This design was run with a modified .lib file in place of the original IHP SG13G2 PDK's. Gate delays, capacitances and power were changed (see the excerpt below), so these are not the results of the original IHP SG13G2. The PDK's .lef, .gds and wire RC files are unchanged.

===== src/rtl/bus_cycle_controller.sv =====
// Registered CPU-to-memory bus cycle controller with byte-lane steering, alignment check and timeout.
// Latency: accept to cpu_done is 2 cycles plus one per low bus_ready sample; alignment errors report 1 cycle after accept.
// Backpressure: cpu_start is only sampled in IDLE and never queued; memory stalls the cycle by holding bus_ready low.
package bus_cycle_controller_pkg;
    typedef enum logic [1:0] {
        CW_BYTE = 2'd0,
        CW_WORD = 2'd1,
        CW_LONG = 2'd2
    } t_cycle_width;
endpackage

module bus_cycle_controller
    import bus_cycle_controller_pkg::*;
#(
    parameter int unsigned TIMEOUT    = 16,
    parameter bit          BIG_ENDIAN = 1'b1
) (
    input  logic         clock,
    input  logic         reset,
    input  logic         cpu_start,
    input  logic [31:0]  cpu_address,
    input  t_cycle_width cpu_cycle_width,
    input  logic         cpu_write,
    input  logic [31:0]  cpu_data_out,
    output logic [31:0]  cpu_data_in,
    output logic         cpu_busy,
    output logic         cpu_done,
    output logic         cpu_bus_error,
    output logic [31:2]  bus_address,
    output logic [31:0]  bus_data_out,
    input  logic [31:0]  bus_data_in,
    output logic [3:0]   bus_data_strobes,
    output logic         bus_read,
    output logic         bus_write,
    input  logic         bus_ready
);

    typedef enum logic [1:0] {
        S_IDLE   = 2'd0,
        S_ACCESS = 2'd1,
        S_ERROR  = 2'd2
    } state_t;

    localparam logic [7:0] LAST_WAIT = 8'(TIMEOUT - 1);

    state_t       state_q, state_d;
    logic [7:0]   cnt_q, cnt_d;

    // Request captured at accept
    logic [31:0]  addr_q;
    t_cycle_width width_q;
    logic         write_q;
    logic [31:0]  wdata_q;

    logic         accept;
    logic         misaligned;
    logic         qual;

    logic [1:0]   byte_lane;
    logic         word_hi;
    logic [3:0]   lane_strb;
    logic [31:0]  lane_wdata;
    logic [31:0]  lane_rdata;

    logic         read_d, write_d, busy_d, done_d, err_d;
    logic [31:0]  rdata_d;
    logic [31:2]  baddr_d;
    logic [31:0]  bdata_d;
    logic [3:0]   strb_d;

    assign accept = (state_q == S_IDLE) && cpu_start;
    assign qual   = bus_read | bus_write;

    always_comb begin
        misaligned = 1'b0;
        case (cpu_cycle_width)
            CW_BYTE: misaligned = 1'b0;
            CW_WORD: misaligned = cpu_address[0];
            default: misaligned = (cpu_address[1:0] != 2'b00);
        endcase
    end

    // Lane 0 is bits 7:0; big-endian puts offset 0 on the top lane
    always_comb begin
        byte_lane = BIG_ENDIAN ? (2'd3 - addr_q[1:0]) : addr_q[1:0];
        word_hi   = BIG_ENDIAN ? ~addr_q[1] : addr_q[1];
    end

    always_comb begin
        lane_strb  = 4'b1111;
        lane_wdata = wdata_q;
        lane_rdata = bus_data_in;
        case (width_q)
            CW_BYTE: begin
                lane_strb  = 4'b0001 << byte_lane;
                lane_wdata = {4{wdata_q[7:0]}};
                lane_rdata = {24'h0, bus_data_in[{byte_lane, 3'b000} +: 8]};
            end
            CW_WORD: begin
                lane_strb  = word_hi ? 4'b1100 : 4'b0011;
                lane_wdata = {2{wdata_q[15:0]}};
                lane_rdata = {16'h0, (word_hi ? bus_data_in[31:16] : bus_data_in[15:0])};
            end
            default: begin
                lane_strb  = 4'b1111;
                lane_wdata = wdata_q;
                lane_rdata = bus_data_in;
            end
        endcase
    end

    always_comb begin
        state_d = state_q;
        cnt_d   = cnt_q;
        read_d  = bus_read;
        write_d = bus_write;
        busy_d  = cpu_busy;
        done_d  = 1'b0;
        err_d   = 1'b0;
        rdata_d = cpu_data_in;
        baddr_d = bus_address;
        bdata_d = bus_data_out;
        strb_d  = bus_data_strobes;

        case (state_q)
            S_IDLE: begin
                if (cpu_start) begin
                    cnt_d   = 8'd0;
                    state_d = misaligned ? S_ERROR : S_ACCESS;
                end
            end
            S_ACCESS: begin
                if (!qual) begin
                    // First ACCESS cycle launches the registered bus cycle
                    read_d  = ~write_q;
                    write_d = write_q;
                    busy_d  = 1'b1;
                    baddr_d = addr_q[31:2];
                    bdata_d = lane_wdata;
                    strb_d  = lane_strb;
                end else if (bus_ready) begin
                    read_d  = 1'b0;
                    write_d = 1'b0;
                    busy_d  = 1'b0;
                    done_d  = 1'b1;
                    if (!write_q) begin
                        rdata_d = lane_rdata;
                    end
                    state_d = S_IDLE;
                end else if (cnt_q == LAST_WAIT) begin
                    read_d  = 1'b0;
                    write_d = 1'b0;
                    busy_d  = 1'b0;
                    err_d   = 1'b1;
                    state_d = S_IDLE;
                end else begin
                    cnt_d = cnt_q + 8'd1;
                end
            end
            S_ERROR: begin
                err_d   = 1'b1;
                state_d = S_IDLE;
            end
            default: begin
                read_d  = 1'b0;
                write_d = 1'b0;
                busy_d  = 1'b0;
                state_d = S_IDLE;
            end
        endcase
    end

    always_ff @(posedge clock or negedge reset) begin
        if (!reset) begin
            state_q          <= S_IDLE;
            cnt_q            <= 8'd0;
            bus_read         <= 1'b0;
            bus_write        <= 1'b0;
            cpu_busy         <= 1'b0;
            cpu_done         <= 1'b0;
            cpu_bus_error    <= 1'b0;
            cpu_data_in      <= 32'h0;
            bus_address      <= 30'h0;
            bus_data_out     <= 32'h0;
            bus_data_strobes <= 4'h0;
        end else begin
            state_q          <= state_d;
            cnt_q            <= cnt_d;
            bus_read         <= read_d;
            bus_write        <= write_d;
            cpu_busy         <= busy_d;
            cpu_done         <= done_d;
            cpu_bus_error    <= err_d;
            cpu_data_in      <= rdata_d;
            bus_address      <= baddr_d;
            bus_data_out     <= bdata_d;
            bus_data_strobes <= strb_d;
        end
    end

    always_ff @(posedge clock or negedge reset) begin
        if (!reset) begin
            addr_q  <= 32'h0;
            width_q <= CW_BYTE;
            write_q <= 1'b0;
            wdata_q <= 32'h0;
        end else if (accept) begin
            addr_q  <= cpu_address;
            width_q <= cpu_cycle_width;
            write_q <= cpu_write;
            wdata_q <= cpu_data_out;
        end
    end

endmodule


===== config.mk =====
export PLATFORM = ihp-sg13g2
export DESIGN_NAME = bus_cycle_controller
export DESIGN_NICKNAME = d
export VERILOG_FILES = /design/src/rtl/bus_cycle_controller.sv
export SDC_FILE = /design/constraint.sdc
export NUM_CORES = 1
export LEC_CHECK = 0
export BUFFER_PORTS_ARGS = -buffer_cell sg13g2_buf_2
export CAP_MARGIN = 20
export CORE_ASPECT_RATIO = 0.5
export CORE_MARGIN = 24
export CORE_UTILIZATION = 30
export DETAILED_ROUTE_END_ITERATION = 7
export GPL_TIMING_DRIVEN = 0
export LIB_FILES = /design/modified/sg13g2_stdcell_typ_1p20V_25C.lib
export PLACE_DENSITY = 0.6
export SYNTH_ARGS = -nofsm -noshare
export SYNTH_HDL_FRONTEND = slang
export SYNTH_SLANG_ARGS = --single-unit
export TNS_END_PERCENT = 1

===== constraint.sdc =====
create_clock -name clock -period 1.7 [get_ports clock]
set_input_delay 0.085 -clock clock [delete_from_list [all_inputs] [get_ports clock]]
set_output_delay 0.085 -clock clock [all_outputs]
set_load 0.01 [all_outputs]

===== ihp-sg13g2_excerpts/config.mk =====
# Some lines of ihp-sg13g2/config.mk
# A value set with ?= is a default, which the design's own settings replace.
export DONT_USE_CELLS += \
sg13g2_lgcp_1 \
sg13g2_sighold \
sg13g2_slgcp_1 \
sg13g2_dfrbp_2
export IO_PLACER_V ?= Metal2
export IO_PLACER_H ?= Metal3
export MIN_ROUTING_LAYER    ?= Metal2
export MAX_ROUTING_LAYER    ?= Metal5

===== ihp-sg13g2_excerpts/tech.lef =====
# Some lines of ihp-sg13g2/lef/sg13g2_tech.lef
LAYER Metal2
  TYPE ROUTING ;
  DIRECTION VERTICAL ;
  PITCH 0.48 ;
  WIDTH 0.20 ;
END Metal2
LAYER Metal3
  TYPE ROUTING ;
  DIRECTION HORIZONTAL ;
  PITCH 0.42 ;
  WIDTH 0.20 ;
END Metal3
LAYER Metal4
  TYPE ROUTING ;
  DIRECTION VERTICAL ;
  PITCH 0.48 ;
  WIDTH 0.20 ;
END Metal4
LAYER Metal5
  TYPE ROUTING ;
  DIRECTION HORIZONTAL ;
  PITCH 0.42 ;
  WIDTH 0.20 ;
END Metal5
# Some lines of ihp-sg13g2/lef/sg13g2_stdcell.lef
SITE CoreSite
  CLASS CORE ;
  SIZE 0.48 BY 3.78 ;
END CoreSite

===== ihp-sg13g2_excerpts/setRC.tcl =====
# Some lines of ihp-sg13g2/setRC.tcl
# Resistance in kohm and capacitance in pF, per um of wire. Final timing uses extracted values instead.
set_layer_rc -layer Metal2 -resistance 2.53519E-03 -capacitance 1.69121E-04
set_layer_rc -layer Metal3 -resistance 1.54329E-03 -capacitance 1.82832E-04
set_layer_rc -layer Metal4 -resistance 6.31424E-04 -capacitance 1.66454E-04
set_layer_rc -layer Metal5 -resistance 6.84051E-04 -capacitance 8.57431E-05
set_wire_rc -signal -resistance 2.07259E-03 -capacitance 1.73072E-04
set_wire_rc -clock -resistance 2.48603E-03 -capacitance 1.44812E-04

===== ihp-sg13g2_excerpts/modified/cells.lib =====
/* modified .lib (not the original values) */
/* Excerpt of the modified library that the flow read. Cells: for some kinds of gate, the type with
   the most instances after synthesis. Some cells of the worst setup path after synthesis are
   included. Delay tables are given for some arcs of that path, cut to the rows and columns near its
   slews and loads. Of an arc's conditions, only those that set its delay on the path are kept.
   Further tables are examples, with their first few index points only. Everything else is left out.
   */
/* /design/modified/sg13g2_stdcell_typ_1p20V_25C.lib (modified) */
library (sg13g2_stdcell_typ_1p20V_25C) {
  delay_model : table_lookup;
  capacitive_load_unit (1,pf);
  leakage_power_unit : "1pW";
  time_unit : "1ns";
  voltage_unit : "1V";
  nom_voltage : 1.2;
  power_lut_template (POWER_7x7ds1) {
    variable_1 : input_transition_time;
    variable_2 : total_output_net_capacitance;
  }
  lu_table_template (TIMING_DELAY_7x7ds1) {
    variable_1 : input_net_transition;
    variable_2 : total_output_net_capacitance;
  }
  power_lut_template (passive_POWER_7x1ds1) {
    variable_1 : input_transition_time;
  }
  cell (sg13g2_a21oi_1) {
    area : 9.072;
    cell_leakage_power : 254.139;
    pin (Y) {
      direction : "output";
      function : "!((A1*A2)+B1)";
      max_capacitance : 0.3;
      timing () {
        related_pin : "A1";
        timing_sense : negative_unate;
        timing_type : combinational;
        cell_rise (TIMING_DELAY_7x7ds1) {
          index_1 ("0.0186, 0.0966, 0.174");
          index_2 ("0.001, 0.0234");
          values ( \
            "0.0745872, 0.284138", \
            "0.11551, 0.335748", \
            "0.137911, 0.379139" \
          );
        }
      }
    }
    pin (A1) {
      direction : "input";
      capacitance : 0.00268239;
    }
    pin (A2) {
      direction : "input";
      capacitance : 0.00271405;
    }
    pin (B1) {
      direction : "input";
      capacitance : 0.00256168;
    }
  }
  cell (sg13g2_and2_1) {
    area : 9.072;
    cell_leakage_power : 264.211;
    pin (X) {
      direction : "output";
      function : "(A*B)";
      max_capacitance : 0.3;
      timing () {
        related_pin : "A";
        timing_sense : positive_unate;
        timing_type : combinational;
        cell_rise (TIMING_DELAY_7x7ds1) {
          index_1 ("0.0186, 0.0966");
          index_2 ("0.001, 0.0234, 0.039");
          values ( \
            "0.0682864, 0.139134, 0.184149", \
            "0.101442, 0.173292, 0.218228" \
          );
        }
      }
    }
    pin (A) {
      direction : "input";
      capacitance : 0.00249171;
    }
    pin (B) {
      direction : "input";
      capacitance : 0.0024854;
    }
  }
  cell (sg13g2_buf_16) {
    area : 45.36;
    pin (X) {
      direction : "output";
      function : "A";
      max_capacitance : 4.8;
      timing () {
        related_pin : "A";
        timing_sense : positive_unate;
        timing_type : combinational;
        cell_fall (TIMING_DELAY_7x7ds1) {
          index_1 ("0.0186, 0.0966");
          index_2 ("0.001, 0.3744, 0.624");
          values ( \
            "0.0877408, 0.180088, 0.229784", \
            "0.139218, 0.233364, 0.282937" \
          );
        }
      }
    }
    pin (A) {
      direction : "input";
      capacitance : 0.0144924;
    }
  }
  cell (sg13g2_buf_2) {
    area : 9.072;
    cell_leakage_power : 435.708;
    pin (X) {
      direction : "output";
      function : "A";
      max_capacitance : 0.6;
      timing () {
        related_pin : "A";
        timing_sense : positive_unate;
        timing_type : combinational;
        cell_rise (TIMING_DELAY_7x7ds1) {
          index_1 ("0.0186, 0.0966, 0.174, 0.3294");
          index_2 ("0.0468, 0.078");
          values ( \
            "0.175421, 0.236254", \
            "0.228965, 0.289732", \
            "0.264696, 0.325556", \
            "0.319307, 0.379175" \
          );
        }
      }
    }
    pin (A) {
      direction : "input";
      capacitance : 0.00222637;
    }
  }
  cell (sg13g2_dfrbpq_1) {
    area : 48.9888;
    cell_leakage_power : 908.718;
    pin (Q) {
      direction : "output";
      function : "IQ";
      max_capacitance : 0.3;
      timing () {
        related_pin : "CLK";
        timing_sense : non_unate;
        timing_type : rising_edge;
        cell_fall (TIMING_DELAY_7x7ds1) {
          index_1 ("0.0186, 0.0966, 0.174");
          index_2 ("0.001, 0.0234, 0.039");
          values ( \
            "0.160456, 0.217483, 0.25348", \
            "0.19957, 0.256727, 0.292867", \
            "0.225864, 0.282991, 0.319092" \
          );
        }
      }
    }
    pin (CLK) {
      direction : "input";
      capacitance : 0.00229883;
      internal_power () {
        rise_power (passive_POWER_7x1ds1) {
          index_1 ("0.0186, 0.0966");
          values ( \
            "0.0113782, 0.0109803" \
          );
        }
      }
    }
    pin (D) {
      direction : "input";
      capacitance : 0.00117828;
    }
    pin (RESET_B) {
      direction : "input";
      capacitance : 0.00422193;
    }
    ff (IQ,IQN) {
      clear : "RESET_B'";
      clocked_on : "CLK";
      next_state : "D";
    }
  }
  cell (sg13g2_inv_1) {
    area : 5.4432;
    cell_leakage_power : 148.688;
    pin (Y) {
      direction : "output";
      function : "!(A)";
      max_capacitance : 0.3;
      timing () {
        related_pin : "A";
        timing_sense : negative_unate;
        timing_type : combinational;
        cell_rise (TIMING_DELAY_7x7ds1) {
          index_1 ("0.0186, 0.0966, 0.174");
          index_2 ("0.001, 0.0234");
          values ( \
            "0.024472, 0.101027", \
            "0.0474017, 0.151581", \
            "0.0588566, 0.191626" \
          );
        }
      }
    }
    pin (A) {
      direction : "input";
      capacitance : 0.00229396;
    }
  }
  cell (sg13g2_mux2_1) {
    area : 18.144;
    cell_leakage_power : 391.679;
    pin (X) {
      direction : "output";
      function : "(!S*A0)+(S*A1)";
      max_capacitance : 0.3;
      timing () {
        related_pin : "S";
        timing_sense : negative_unate;
        timing_type : combinational;
        when : "(A0 * !A1)";
        cell_fall (TIMING_DELAY_7x7ds1) {
          index_1 ("0.0966, 0.174");
          index_2 ("0.001, 0.0234");
          values ( \
            "0.21843, 0.302256", \
            "0.245448, 0.329124" \
          );
        }
      }
      internal_power () {
        related_pin : "S";
        rise_power (POWER_7x7ds1) {
          index_1 ("0.0186, 0.0966, 0.174");
          index_2 ("0.001, 0.0234, 0.039");
          values ( \
            "0.00771525, 0.00803876, 0.00806214", \
            "0.00763762, 0.00794472, 0.00799436", \
            "0.0076111, 0.00785802, 0.00791038" \
          );
        }
      }
    }
    pin (A0) {
      direction : "input";
      capacitance : 0.00291958;
    }
    pin (A1) {
      direction : "input";
      capacitance : 0.00302884;
    }
    pin (S) {
      direction : "input";
      capacitance : 0.00530283;
    }
  }
  cell (sg13g2_nand2_1) {
    area : 7.2576;
    cell_leakage_power : 116.181;
    pin (Y) {
      direction : "output";
      function : "!(A*B)";
      max_capacitance : 0.3;
      internal_power () {
        related_pin : "B";
        rise_power (POWER_7x7ds1) {
          index_1 ("0.0186, 0.0966, 0.174");
          index_2 ("0.001, 0.0234, 0.039");
          values ( \
            "0.00189897, 0.0020426, 0.00201857", \
            "0.00175046, 0.00191008, 0.00191514", \
            "0.00186371, 0.00185004, 0.00188617" \
          );
        }
      }
    }
    pin (A) {
      direction : "input";
      capacitance : 0.00305909;
    }
    pin (B) {
      direction : "input";
      capacitance : 0.00315681;
    }
  }
  cell (sg13g2_nand2b_2) {
    area : 14.5152;
    pin (Y) {
      direction : "output";
      function : "!(!A_N*B)";
      max_capacitance : 0.6;
      timing () {
        related_pin : "A_N";
        timing_sense : positive_unate;
        timing_type : combinational;
        cell_fall (TIMING_DELAY_7x7ds1) {
          index_1 ("0.0186, 0.0966, 0.174");
          index_2 ("0.001, 0.0468, 0.078");
          values ( \
            "0.105267, 0.235291, 0.318717", \
            "0.152984, 0.283289, 0.366822", \
            "0.185674, 0.317582, 0.401146" \
          );
        }
      }
    }
    pin (A_N) {
      direction : "input";
      capacitance : 0.00233166;
    }
    pin (B) {
      direction : "input";
      capacitance : 0.0059526;
    }
  }
  cell (sg13g2_nor2_2) {
    area : 10.8864;
    pin (Y) {
      direction : "output";
      function : "!(A+B)";
      max_capacitance : 0.3;
      timing () {
        related_pin : "A";
        timing_sense : negative_unate;
        timing_type : combinational;
        cell_rise (TIMING_DELAY_7x7ds1) {
          index_1 ("0.0186, 0.0966");
          index_2 ("0.001, 0.0234, 0.039, 0.0648");
          values ( \
            "0.0496372, 0.133816, 0.190966, 0.285064", \
            "0.0790374, 0.172491, 0.230644, 0.325275" \
          );
        }
      }
    }
    pin (A) {
      direction : "input";
      capacitance : 0.00603545;
    }
    pin (B) {
      direction : "input";
      capacitance : 0.00582849;
    }
  }
  cell (sg13g2_nor2b_1) {
    area : 9.072;
    cell_leakage_power : 208.413;
    pin (Y) {
      direction : "output";
      function : "!(A+!B_N)";
      max_capacitance : 0.3;
    }
    pin (A) {
      direction : "input";
      capacitance : 0.00304042;
    }
    pin (B_N) {
      direction : "input";
      capacitance : 0.00235657;
    }
  }
  cell (sg13g2_o21ai_1) {
    area : 9.072;
    cell_leakage_power : 176.03;
    pin (Y) {
      direction : "output";
      function : "!((A1+A2)*B1)";
      max_capacitance : 0.3;
      timing () {
        related_pin : "A1";
        timing_sense : negative_unate;
        timing_type : combinational;
        cell_rise (TIMING_DELAY_7x7ds1) {
          index_1 ("0.0186, 0.0966, 0.174");
          index_2 ("0.001, 0.0234, 0.039");
          values ( \
            "0.0735256, 0.24599, 0.364082", \
            "0.104883, 0.281635, 0.400039", \
            "0.125272, 0.312142, 0.430979" \
          );
        }
      }
    }
    pin (A1) {
      direction : "input";
      capacitance : 0.00236009;
    }
    pin (A2) {
      direction : "input";
      capacitance : 0.00233842;
    }
    pin (B1) {
      direction : "input";
      capacitance : 0.00224674;
    }
  }
  cell (sg13g2_or2_1) {
    area : 9.072;
    cell_leakage_power : 152.81;
    pin (X) {
      direction : "output";
      function : "(A+B)";
      max_capacitance : 0.3;
      timing () {
        related_pin : "A";
        timing_sense : positive_unate;
        timing_type : combinational;
        cell_rise (TIMING_DELAY_7x7ds1) {
          index_1 ("0.0186, 0.0966");
          index_2 ("0.001, 0.0234");
          values ( \
            "0.0749677, 0.162714", \
            "0.124395, 0.212837" \
          );
        }
      }
    }
    pin (A) {
      direction : "input";
      capacitance : 0.00192563;
    }
    pin (B) {
      direction : "input";
      capacitance : 0.00179175;
    }
  }
}

(results with the modified .lib)
After elaboration in Yosys (flattened, before gate mapping)
Cells that the tools add are included.

cells by class
  add/sub/neg operators = 2
  equal/unequal tests = 11
  shifts and indexed selects = 2
  mux-type cells = 32
  bitwise logic cells = 4
  reductions and logical operators = 12

operators by type and width
  cell                   count
  $pmux W32 S2           2
  $mux W8                4
  $shiftx A32 B6 Y8      1
  $mux W16               1
  $pmux W8 S2            1
  $mux W1                11
  $mux W2                5
  $pmux W1 S2            5
  $add A8 B1 Y8 const B  1
  $eq A8 B4 Y1 const B   1
  $ne A2 B2 Y1 const B   4
  $pmux W4 S2            1
  $eq A2 B1 Y1 const B   3
  $logic_not A2 Y1       3
  $reduce_and A5 Y1      1
  $mux W4                1
  $ne A4 B4 Y1 const B   1
  $pmux W2 S2            1
  $reduce_and A2 Y1      2
  $reduce_and A4 Y1      1
  $reduce_bool A2 Y1     2
  $shl A1 B2 Y4 const A  1
  $ne A3 B3 Y1 const B   1
  $not A1 Y1             3
  6 further kinds        6

storage, ports and cells
  register bits = 180
  output and inout bits = 103
  word-level logic and storage cells = 78

Logic depth before layout (Yosys ltp)
  word-level depth = 5
  gate-level depth with buffers = 7
  mapped depth without buffers = 4

Worst setup path after synthesis
No wires, ideal clock.

  path type = flip-flop to flip-flop
  start point = register state_q[1]
  end point = register bus_data_out[26]
  arrival = 1.185 ns
  data required time = 1.570 ns
  setup slack = 0.385 ns
  cell stages (with the launch flop) = 7
  path buffers = 3
  cell sequence = dfrbpq_1 -> buf_16 -> nand2b_2 -> buf_8 -> nor2_2 -> buf_2 -> mux2_1

on the way
  longest elaborated chain between the ends = 2

ends and longest elaborated chain
  what                                line  source
  from (decl)                         46    state_t state_q, state_d;
  from (signal assigned)              187   state_q <= state_d;
  $eq A2 B1 Y1                        125   case (state_q)
  $reduce_and A2 Y1 (no source line)  n/a
  to (signal assigned)                196   bus_data_out <= bdata_d;
  to (decl)                           30    output logic [31:0] bus_data_out,

No other way between the ends.
A chain may end at the register's enable or synchronous reset.

Final worst setup path
  start point = register state_q[0]
  end point = register cpu_data_in[23]

on the way
  longest elaborated chain between the ends = 2

ends and longest elaborated chain
  what                                line  source
  $eq A2 B1 Y1                        125
  $reduce_and A4 Y1 (no source line)  n/a
  to (signal assigned)                194   cpu_data_in <= rdata_d;
  to (decl)                           25    output logic [31:0] cpu_data_in,

No other way between the ends.

Use of the excerpt's cells after synthesis
instances and area
  library cell                   count  total area (um^2)
  dfrbpq_1                       180    8818.0
  mux2_1                         115    2086.6
  nand2_1                        91     660.4
  o21ai_1                        70     635.0
  a21oi_1                        34     308.4
  buf_2                          30     272.2
  nor2b_1                        26     235.9
  inv_1                          15     81.6
  and2_1                         4      36.3
  buf_16                         2      90.7
  nor2_2                         2      21.8
  or2_1                          2      18.1
  nand2b_2                       1      14.5
  types not in the excerpt (18)  86     917.5
  total                          658    14197.1

Slew, load and delay along the worst setup path after synthesis
No wires, ideal clock.

launch
  path type = flip-flop to flip-flop
  clock arrival at the launching flip-flop = 0.0000 ns

arcs
  library cell  arc     edge in and out  input transition (ns)  load (pF)  cell delay (ns)
  dfrbpq_1      CLK->Q  rise->fall       0.0000                 0.0142     0.1848
  buf_16        A->X    fall->fall       0.0546                 0.0218     0.1167
  nand2b_2      A_N->Y  fall->fall       0.0296                 0.0072     0.1295
  buf_8         A->X    fall->fall       0.0471                 0.0273     0.1194
  nor2_2        A->Y    fall->rise       0.0371                 0.0237     0.1440
  buf_2         A->X    rise->rise       0.1486                 0.0473     0.2540
  mux2_1        S->X    rise->fall       0.1477                 0.0012     0.2370

at the end point
  arrival = 1.1853 ns
  data required time = 1.5702 ns
  setup slack = 0.3849 ns

(results with the modified .lib)
==> impl_summary.md <==
Status
The flow ran to the end, but the final reports show violations. The final reports fail on fanout limit.

Synthesis
The number of register bits inferred by synthesis is 180. The most common flop cell mapped by yosys is sg13g2_dfrbpq_1. The netlist uses 31 different library cells. The synthesized area per cell is 21.6 sq um.

The top-area cell type share of the netlist area is 62.1%. For this run, the number of Yosys warnings is 1. Ranked by total cell area, the synthesized netlist is headed by sg13g2_dfrbpq_1 (62%), sg13g2_mux2_1 (15%), sg13g2_nand2_1 (4.7%). The number of nets handed over by synthesis was 761. The sequential element share of the synthesized area is 62.1%. The cell area that synthesis handed to floorplanning was 14200 sq um. Ranked by instance count, the synthesized netlist is headed by sg13g2_dfrbpq_1 (180), sg13g2_mux2_1 (115), sg13g2_nand2_1 (91), sg13g2_o21ai_1 (70), sg13g2_a21oi_1 (34). The instance count of the mapped netlist is 658. The largest area contributor in the netlist is sg13g2_dfrbpq_1.

The most common cell in the netlist is sg13g2_dfrbpq_1.

STA
The actual transition at the worst max-transition pin is 0.323 ns. Setup repair after global routing could not meet its margin everywhere. The setup skew after layout is 0.00551 ns. Static timing analysis puts the maximum clock frequency at 602 MHz.

The total negative setup slack is 0 ns. Counting I/O delays and the setup requirement, the final critical path takes 1.66 ns. The worst slew margin relative to its limit is 87.1%. The number of max-fanout violations in the final report is 1. The final hold violation count is 0. In the finished design, the share of the clock period the worst path needs comes to 97.7%.

The number of pins exceeding their max-slew limit in the final report came to 0. The total setup violations reported at the end of the flow is 0.

Clock tree
Clock-pin slew was measured on the worst setup and hold paths at 0.03 ns. TritonCTS built the clock tree. No sink is reached through more buffers than the 3 on the longest clock path. The clock network latency to the later pin of the worst-skew pair is 0.40 ns. The clock net in this run drives a total of 180 sinks. The cell at the root of the clock tree is sg13g2_buf_16. The H-tree depth is 5. The number of clock buffers added by TritonCTS is 49.

Floorplanning
206 I/O pins were placed. The die is 356 um wide. The placement row count is 40. The floorplan step defined a core boundary enclosing 46400 sq um.

The initial standard-cell utilization of the core is 30.6%. The tap cell count is 0. From bottom edge to top edge, the die measures 202 um. The die outline area is 71800 sq um.

Cells and area
The number of diodes added for antenna fixing is 0. The number of fillers in the final layout is 2607. The post-route netlist has 30.3% of its cells at a drive strength greater than 1. The relative area change from synthesis to final layout is 47.0%.

Summing all non-filler instances in the final layout gives an area of 20900 sq um. The net count of the finished layout is 1186. The non-filler instance count after layout is 1093. The post-layout utilization of the core is 44.9%.

Worst hold path
The startpoint identified for the worst hold timing path is bus_data_in[10]. The path type of the worst min-delay path is primary input to register.

Global route
The number of global-route vias before repair is 6930. Global routing used 6.79% of the available tracks across all layers. The global-route congestion overflow total is 0. The number of antenna violations at the first check in global routing is 0. The first global-routing pass estimated 55500 um of wire. The maximum number of pins on one net before global-route repair is 17.

Drt
The number of iterations in the first detailed-routing pass is 4. For this run, design rule violations remaining after detail routing come to 0. In this run the remaining antenna-violating nets after routing total 0. After the first detailed-routing iteration, the DRC count stood at 303. Wires add up to 38400 um. The number of vias per cell after detailed routing is 6.12. The wire length per cell is 35.1 um. Summing over every cut layer, the via total after detailed routing is 6685.

Worst setup path
The first element of the critical path is state_q[0]. STA puts the critical path data arrival time at 1.91 ns. The worst flop-to-flop path startpoint is state_q[0]. The worst reg-to-reg setup slack is 0.04 ns.

The worst endpoint required time is 1.95 ns. The worst setup path is launched from a register. STA classifies the critical path endpoint as a register. The type of the worst setup path is register to register. The maximum fanout along the worst path is 8.

Power and ir drop
For this design the static power due to leakage is 2.71 uW. IR analysis of the VDD net gives a maximum drop of 13.6 mV. The power density relative to cell area is 993 nW/um^2.

Placed design
The placed cell count is 933. In this run the cell area measured after placement is 16600 sq um. Port buffering added 204 buffers. The HPWL after detailed placement is 29300 um. Routability-driven placement finished with a final weighted congestion of 0.489.

Job
The number of maximum-capacitance constraint violations is 0.
[cell families after synthesis]
logic type	count (synthesis)	share of synthesized area, %
DFF	180	62.1
and+or+nand+nor	165	9.69
AOI/OAI and AO/OA	133	9.17
muxes	115	14.7
buffers and inverters	65	4.33
[sequential cells by signal (all words and copies together) (netlist names)]
signal	flops
addr_q	32
bus_address	30
bus_data_out	32
bus_data_strobes	4
bus_read	1
bus_write	1
cnt_q	8
cpu_bus_error	1
cpu_busy	1
cpu_data_in	32
cpu_done	1
state_q	2
wdata_q	32
width_q	2
write_q	1
[critical path, cell delays in order, from the launching register on]
cell and delay (ns):
sg13g2_dfrbpq_1 0.21, sg13g2_buf_16 0.12, sg13g2_buf_4 0.14, sg13g2_nor2b_2 0.18
sg13g2_nand4_1 0.15, sg13g2_buf_2 0.17, sg13g2_buf_4 0.14, sg13g2_buf_2 0.15
sg13g2_buf_8 0.14, sg13g2_o21ai_1 0.12
[metal layers]
layer	wire length, um	global-route usage [%]	vias up
Metal2	23000	18.5	3178
Metal5	21	0	-
Metal3	14100	9.38	206
Metal1	-	-	3299
Metal4	1240	0.211	2
[path summary, 6_finish.rpt]
check | to | cells after the start
worst max-delay path | cpu_data_in[23] | 9
worst min-delay path | cpu_data_in[10] | 3
worst max register to register | cpu_data_in[23] | 9
worst min register to register | cpu_data_in[4] | 2
max in group asynchronous | addr_q[24] | 5
min in group asynchronous | cpu_data_in[7] | 2
[power breakdown]
group          switching (uW)  internal, uW
clock network            1450          4350
logic                    2610          2910
registers                 699          8700
[layout make-up]
type | instances | area (sq um) | area share (%)
Sequential cell | 180 | 8820 | 42.3
Multi-Input combinational cell | 413 | 4780 | 22.9
Timing Repair Buffer | 374 | 4310 | 20.6
Clock buffer | 49 | 2220 | 10.7
Buffer | 50 | 597 | 2.86
Inverter | 15 | 81.6 | 0.391
Clock inverter | 12 | 65.3 | 0.313
[cells in the final DEF (no fill, tap or decap)]
master,n
sg13g2_nor3_2,1
sg13g2_inv_1,27
sg13g2_and2_1,4
sg13g2_nor2_2,2
sg13g2_and4_1,2
sg13g2_nor2_1,7
sg13g2_nor4_1,3
sg13g2_dlygate4sd3_1,92
sg13g2_a21o_1,4
sg13g2_nor2b_2,1
sg13g2_and3_1,2
sg13g2_or3_1,1
sg13g2_a221oi_1,9
sg13g2_buf_4,14
sg13g2_o21ai_1,70
sg13g2_nand2b_1,11
sg13g2_buf_1,58
sg13g2_buf_8,19
sg13g2_mux2_1,115
sg13g2_dfrbpq_1,180
sg13g2_a22oi_1,15
sg13g2_buf_2,237
sg13g2_buf_16,53
sg13g2_or2_1,2
sg13g2_a21oi_1,32
sg13g2_nor3_1,1
sg13g2_nand4_1,5
sg13g2_nor2b_1,26
sg13g2_nand3_1,5
sg13g2_a21oi_2,3
sg13g2_nand2_1,91
sg13g2_nand2b_2,1
[stage by stage]
step	hold WS, ns	total power, uW	setup slack, ns
4_1_cts	-0.0868	20600	-0.00554
3_3_place_gp	0.286	14100	-1.31
6_report	0.0407	20700	0.0389
5_1_grt	0.0141	21600	-0.0599
2_1_floorplan	0.186	12100	0.385
3_5_place_dp	0.293	14400	-1.01
[timing repair]
item | CTS | global route
gates cloned | 0 | 0
hold endpoints to repair | 94 | 1
hold buffers | 91 | 1
resized for setup | 56 | 32
pin swaps | 0 | 4
endpoints found under the setup margin | 158 | 114
setup buffers | 5 | 2
(Power assumes the default switching activity.)
